### src/rtl/tc_serializer.sv
// Parallel-to-serial feeder for the serial two's-complement stage: one clear pulse, then the word LSB-first.
// Optional sign extension of each frame by EXT copies of the MSB when TC_SER_SIGNEXT_EN is defined.
module tc_serializer #(
  parameter int W   = 8,
  parameter int EXT = 2
) (
  input  logic         t_clk,
  input  logic         r,
  input  logic [W-1:0] din,
  input  logic         din_valid,
  output logic         din_ready,
  output logic         ser_bit,
  output logic         bit_valid,
  output logic         frame_clr,
  output logic         last
);

  localparam int CW = $clog2(W + EXT + 1);

`ifdef TC_SER_SIGNEXT_EN
  typedef enum logic [1:0] {IDLE, CLR, SHIFT, EXTD} state_t;
`else
  typedef enum logic [1:0] {IDLE, CLR, SHIFT} state_t;
`endif

  state_t         state, state_n;
  logic [W-1:0]   shreg;
  logic [CW-1:0]  cnt;
  logic           accept;
  logic           msb_cyc;
`ifdef TC_SER_SIGNEXT_EN
  logic           msb;
`endif

  assign msb_cyc = (state == SHIFT) && (cnt == CW'(W - 1));
  assign accept  = din_valid && din_ready;

  always_ff @(posedge t_clk or posedge r) begin
    if (r) begin
      state <= IDLE;
      shreg <= '0;
      cnt   <= '0;
`ifdef TC_SER_SIGNEXT_EN
      msb   <= 1'b0;
`endif
    end else begin
      state <= state_n;
      if (accept) begin
        shreg <= din;
        cnt   <= '0;
`ifdef TC_SER_SIGNEXT_EN
        // shreg is drained by the time EXTD runs, so keep the sign bit aside
        msb   <= din[W-1];
`endif
      end else if (state == SHIFT) begin
        shreg <= shreg >> 1;
        cnt   <= cnt + CW'(1);
`ifdef TC_SER_SIGNEXT_EN
      end else if (state == EXTD) begin
        cnt   <= cnt + CW'(1);
`endif
      end
    end
  end

  always_comb begin
    state_n   = state;
    din_ready = 1'b0;
    ser_bit   = 1'b0;
    bit_valid = 1'b0;
    frame_clr = 1'b0;
    last      = 1'b0;
    case (state)
      IDLE: begin
        din_ready = !r;
        if (din_valid && !r) state_n = CLR;
      end
      CLR: begin
        frame_clr = 1'b1;
        state_n   = SHIFT;
      end
      SHIFT: begin
        ser_bit   = shreg[0];
        bit_valid = 1'b1;
`ifdef TC_SER_SIGNEXT_EN
        if (msb_cyc) state_n = EXTD;
`else
        if (msb_cyc) begin
          last      = 1'b1;
          din_ready = !r;
          state_n   = (din_valid && !r) ? CLR : IDLE;
        end
`endif
      end
`ifdef TC_SER_SIGNEXT_EN
      EXTD: begin
        ser_bit   = msb;
        bit_valid = 1'b1;
        if (cnt == CW'(W + EXT - 1)) begin
          last      = 1'b1;
          din_ready = !r;
          state_n   = (din_valid && !r) ? CLR : IDLE;
        end
      end
`endif
      default: state_n = IDLE;
    endcase
  end

endmodule

### config.mk
export PLATFORM = ihp-sg13g2
export DESIGN_NAME = tc_serializer
export DESIGN_NICKNAME = d
export VERILOG_FILES = /design/src/rtl/tc_serializer.sv
export SDC_FILE = /design/constraint.sdc
export NUM_CORES = 1
export LEC_CHECK = 0
export ABC_AREA = 1
export CORE_AREA = 25 25 88 91
export DETAILED_ROUTE_END_ITERATION = 12
export DIE_AREA = 0 0 113 116
export DONT_BUFFER_PORTS = 1
export HOLD_SLACK_MARGIN = 0.1
export PLACE_DENSITY = 0.49
export SYNTH_ARGS = -nofsm -noshare
export SYNTH_HDL_FRONTEND = slang
export SYNTH_SLANG_ARGS = --single-unit
### constraint.sdc
create_clock -name t_clk -period 1.11 [get_ports t_clk]
set_input_delay 0.0555 -clock t_clk [delete_from_list [all_inputs] [get_ports t_clk]]
set_output_delay 0.0555 -clock t_clk [all_outputs]
set_load 0.03 [all_outputs]
==> flow_summary.ini, run 1 <==
[setup_path]
reg2regPathDepth = 7
crit_path_start_kind = register
crit_start = cnt[0]
r2r_end = shreg[5]
endpoint_kind = primary output
criticalPathCategory = register to primary output
crit_path_max_fanout = 8
critPathArrivalTime_ps = 930
required_ps = 1050
path_common_cell = nand2_2
crit_chain = nand2_1, inv_1, nand2_2, nand2_2, buf_2, and2_2
slowest_stage = dfrbpq_1
critPathMaxStageDelay_ps = 240
r2r_start = state[0]
r2r_slack_ps = 160
setup.worst_path.end = din_ready

[power]
combPwrFrac = 0.304
p_sw_uw = 491
swShare = 0.286
p_clk_frac = 0.087
intPower_mw = 1.22
ir_drop_v = 0.00915
seq_power_share = 0.609
power_density_nw_per_um2 = 1080
p_leak_nw = 156

[clock_network]
tritoncts = built
ctsHtreeMaxLevel = 1
clkLatencyLatePin_ps = 170
root_buffer = buf_2
cts.sinks = 14
cts_buffer_depth = 2
clk_pin_slew_ps = 70
postCtsSetupRepairBufs = 0
numCtsBuffers = 3

[cells_and_area]
drive_gt1_frac = 0.129
diodes = 0
final_area_um2 = 1590
final_net_count = 129
final_util = 0.396
area_delta_synth_final_pct = 15.4

[placed_design]
gp_congestion = 0.502
port-buffer-count = 0
dp_hpwl_um = 2000
place_area_um2 = 1430
dp_worst_setup_slack_ps = 182

[route]
vias_per_cell = 5.59
post_drt_wl_per_cell_um = 21.5
drtPass1Iterations = 3
drc = 0
ant_nets = 0
wl_um = 2500
num_vias = 648
drtIter0Drc = 36

[logic_synthesis]
synth_seq_cells = 14
ys_types = 18
yosys_warnings = 1
synthesis.nets = 108
syn_inst = 97
netlist.area_leader.share = 0.498
synth_area_leaders = dfrbpq_1 50%, nand3_1 16%, inv_1 6.3%
ys_seq_area_frac = 0.498
yosysTopAreaCell = dfrbpq_1
syn-cell-area_um2 = 1380
synth.avg_cell_area_um2 = 14.2

[sta]
final.period_utilization = 0.886
slew_violations = 0
tns_ps = 0
max-slew-margin-rel = 0.888
final.setup_skew_ps = 6.25
rsz0062_at_grt = no
period_needed_ps = 983
drv_fanout = 0
hold_violations = 0
tightest_slew_ps = 282
worst_slack_ps = 127
fmax_mhz = 1020
setup_viol = 0

[global_route]
gr-total-overflow = 0
grt_pass1_wl_um = 4120
grt_max_degree = 9
antenna_found_initial = 0
track_usage = 0.0283
first_global_vias = 718

[floorplanning]
die_w_um = 113
num_rows = 17
die-area_um2 = 13100
core_area_um2 = 4010
die-height_um = 116
start_util = 0.343
taps = 0
ios = 16

[run]
cap_violations = 0

[status]
status = complete, no violations

[hold_path]
min_path_type = primary input to register
## cell usage after synthesis
cell / number
nand2_1: 10
a21o_1: 1
a21oi_1: 9
inv_4: 1
dfrbpq_1: 14
o21ai_1: 2
nand2_2: 5
nor2b_1: 1
inv_2: 1
buf_1: 1
and2_1: 1
nor2_1: 3
nand3_1: 25
buf_2: 1
nor2_2: 2
inv_1: 16
nor3_1: 3
buf_4: 1
## cells by family (layout without fill, tap and decap cells)
group | after synthesis | count (layout) | synth area share
compound gates | 12 | 12 | 0.0817
simple gates | 50 | 50 | 0.321
flops | 14 | 14 | 0.498
buf+inv | 21 | 40 | 0.0988
## placed cells by master (no fill, tap or decap), types with 5 or more instances in the layout
cell,count
dlygate4sd3_1,8
nand3_1,25
a21oi_1,9
buf_1,9
inv_1,16
dfrbpq_1,14
buf_2,5
nand2_1,10
nand2_2,5
## power groups by stage
stage          clock network (mW)  logic [mW]  registers [mW]
2_1_floorplan                   0       0.400            1.04
3_3_place_gp                    0       0.502            1.06
3_5_place_dp                    0       0.507            1.06
4_1_cts                     0.158       0.526            1.04
5_1_grt                     0.174       0.600            1.06
6_report                    0.149       0.521            1.04
## critical path: cells and delay by family (launching register included)
kind | cells | cell delay (ps)
AND/OR/NAND/NOR | 4 | 350
buffers and inverters | 2 | 170
flip-flops | 1 | 240
## worst min-delay path by stage
stage	slack (ps)	from	cells past startpoint	to
6_report	140	din_valid	3	shreg[0]
3_5_place_dp	170	din[7]	2	shreg[7]
4_1_cts	130	din_valid	3	shreg[0]
2_1_floorplan	170	din[7]	2	shreg[7]
5_1_grt	120	din_valid	3	shreg[0]
3_3_place_gp	170	din[7]	2	shreg[7]
## metrics by stage
stage / hold slack [ps] / power [mW] / std cells
global placement: 173 / 1.56 / 105
finish: 135 / 1.71 / 116
floorplan: 166 / 1.44 / 97
global route: 125 / 1.83 / 116
detailed placement: 172 / 1.57 / 105
CTS: 128 / 1.73 / 116
## registers in the layout, indices dropped and copies added, names as in the netlist
name   count
state      2
cnt        4
shreg      8
## area by class of cell
cell class | count | area (um^2)
Sequential cell | 14 | 686
Fill cell | 268 | 2420
Clock buffer | 3 | 27.2
Inverter | 18 | 105
Multi-Input combinational cell | 62 | 557
Timing Repair Buffer | 19 | 214
## timing repair
item / CTS / global route
endpoints found under the hold margin: 8 / 0
hold buffers: 8 / 0
gates resized for setup: 0 / 2
endpoints found under the setup margin: 0 / 1
## layer usage
layer / track usage / vias up / wire length, um
Metal1: - / 364 / -
Metal2: 0.0612 / 282 / 1230
Metal3: 0.0524 / 2 / 1250
Metal4: 0 / 0 / 18
Metal5: 0 / - / 0
No activity file was read; power rests on OpenSTA's default activity.
==> inputs of run 2 (changes only) <==
--- a/config.mk
+++ b/config.mk
@@ -6,12 +6,12 @@
 export NUM_CORES = 1
 export LEC_CHECK = 0
 export ABC_AREA = 1
+export BUFFER_PORTS_ARGS = -buffer_cell sg13g2_buf_2
 export CORE_AREA = 25 25 88 91
 export DETAILED_ROUTE_END_ITERATION = 12
 export DIE_AREA = 0 0 113 116
-export DONT_BUFFER_PORTS = 1
 export HOLD_SLACK_MARGIN = 0.1
-export PLACE_DENSITY = 0.49
+export PLACE_DENSITY = 0.53
 export SYNTH_ARGS = -nofsm -noshare
 export SYNTH_HDL_FRONTEND = slang
 export SYNTH_SLANG_ARGS = --single-unit
==> flow_summary.ini, run 2 (synthesis gave the netlist of run 1 again) <==
[status]
status = complete, no violations

[cells_and_area]
top_regs = shreg x8, cnt x4, state x2
final_util = 0.429
final-seq-area_um2 = 689
final_common_cell = nand3_1
largest_register_ff_count = 8
final_net_count = 141
diodes = 0
multi_input_area_um2 = 555
top_register = shreg
final_cell_count_no_fill = 128
nFillCells = 255
area_delta_synth_final_pct = 24.8
final_cell_mix = 25 x nand3_1, 18 x buf_2, 15 x inv_1, 12 x dfrbpq_1, 10 x nand2_1
drive_gt1_frac = 0.250
final_area_um2 = 1720

[clock_network]
ctsHtreeMaxLevel = 1
numCtsBuffers = 3
cts.sinks = 14
clk_pin_slew_ps = 80
cts_buffer_depth = 2
postCtsSetupRepairBufs = 0
root_buffer = buf_2
tritoncts = built
clkLatencyLatePin_ps = 180

[sta]
final.period_utilization = 0.896
setup_viol = 0
whs_ps = 213
max-slew-margin-rel = 0.911
drv_fanout = 0
slew_violations = 0
final.setup_skew_ps = 5.61
tns_ps = 0
fmax_mhz = 1000
period_needed_ps = 995
tightest_slew_ps = 223
worst_slack_ps = 115
hold_violations = 0

[floorplanning]
taps = 0
die-area_um2 = 13100
die_w_um = 113
core_area_um2 = 4010
num_rows = 17
start_util = 0.343
die-height_um = 116
ios = 16

[hold_path]
min_path_type = primary input to register
hp-start = din_valid
hold_end = shreg[2]
holdPathStages = 4

[power]
fin_total_pwr_mw = 1.77
power_density_nw_per_um2 = 1030
ir_drop_v = 0.0111
p_leak_nw = 151

[global_route]
grt_pass1_wl_um = 4360
gr-total-overflow = 0
first_global_vias = 740
grt_max_degree = 9
track_usage = 0.0305
antenna_found_initial = 0

[setup_path]
critPathArrivalTime_ps = 940
endpoint_kind = primary output
r2r_start = state[0]
crit_path_start_kind = register
crit_path_max_fanout = 8
r2r_end = shreg[3]
reg2regPathDepth = 7
r2r_slack_ps = 150
required_ps = 1050
criticalPathCategory = register to primary output

[route]
vias_per_cell = 5.55
drtIter0Drc = 21
metal4_length_um = 22
wl_metal3_um = 1280
drtPass1Iterations = 4
drc = 0
num_vias = 710
wl_um = 2720
top_layer = Metal4
post_drt_wl_per_cell_um = 21.3
metal2Wirelength_um = 1410
ant_nets = 0

[placed_design]
port-buffer-count = 15
dp_worst_setup_slack_ps = 168
dp_hpwl_um = 2020
place_area_um2 = 1550
placed_cells = 117
gp_congestion = 0.491

[run]
cap_violations = 0
[run 2: cell count changes in the layout (fill, tap and decap cells not counted), sizes merged]
cell	delta
buf	+12
[run 2: per-layer routing]
| layer | global-route usage | vias up |
|---|---|---|
| Metal3 | 0.0538 | 6 |
| Metal2 | 0.0696 | 315 |
| Metal5 | 0 | - |
| Metal4 | 0 | 0 |
| Metal1 | - | 389 |
[run 2: worst max path at each step]
| stage | depth (start not counted) | to | startpoint | slack, ps |
|---|---|---|---|---|
| CTS | 7 | din_ready | cnt[1] | 50 |
| global route | 5 | ser_bit | state[0] | -2 |
| floorplan | 7 | shreg[0] | cnt[0] | 350 |
| global placement | 7 | shreg[6] | state[0] | 180 |
| finish | 7 | din_ready | cnt[1] | 110 |
| detailed placement | 7 | shreg[2] | state[0] | 170 |
[run 2: layout make-up]
type / count / share of cell area
clock buffer: 3 / 0.0158
multi-input combinational: 62 / 0.323
inverter: 18 / 0.0623
timing repair buffer: 31 / 0.197
sequential: 14 / 0.401
[run 2: critical path, stage by stage (launching register included)]
cell      delay [ps]
dfrbpq_2         210
inv_1             50
nor2_2            60
nand2_2           70
nand2_2           50
buf_4            110
and2_1           100
buf_2            120
[run 2: what timing repair did]
item                       4_1_cts  5_1_grt
hold endpoints to repair         8        0
setup endpoints to repair        1        2
hold buffers                     8        0
resized for setup                1        4
[run 2: power breakdown]
| part | switching [mW] | total [mW] | internal (mW) |
|---|---|---|---|
| clock network | 0.104 | 0.159 | 0.0547 |
| logic | 0.332 | 0.564 | 0.231 |
| registers | 0.0789 | 1.05 | 0.970 |
| total | 0.516 | 1.77 | 1.26 |
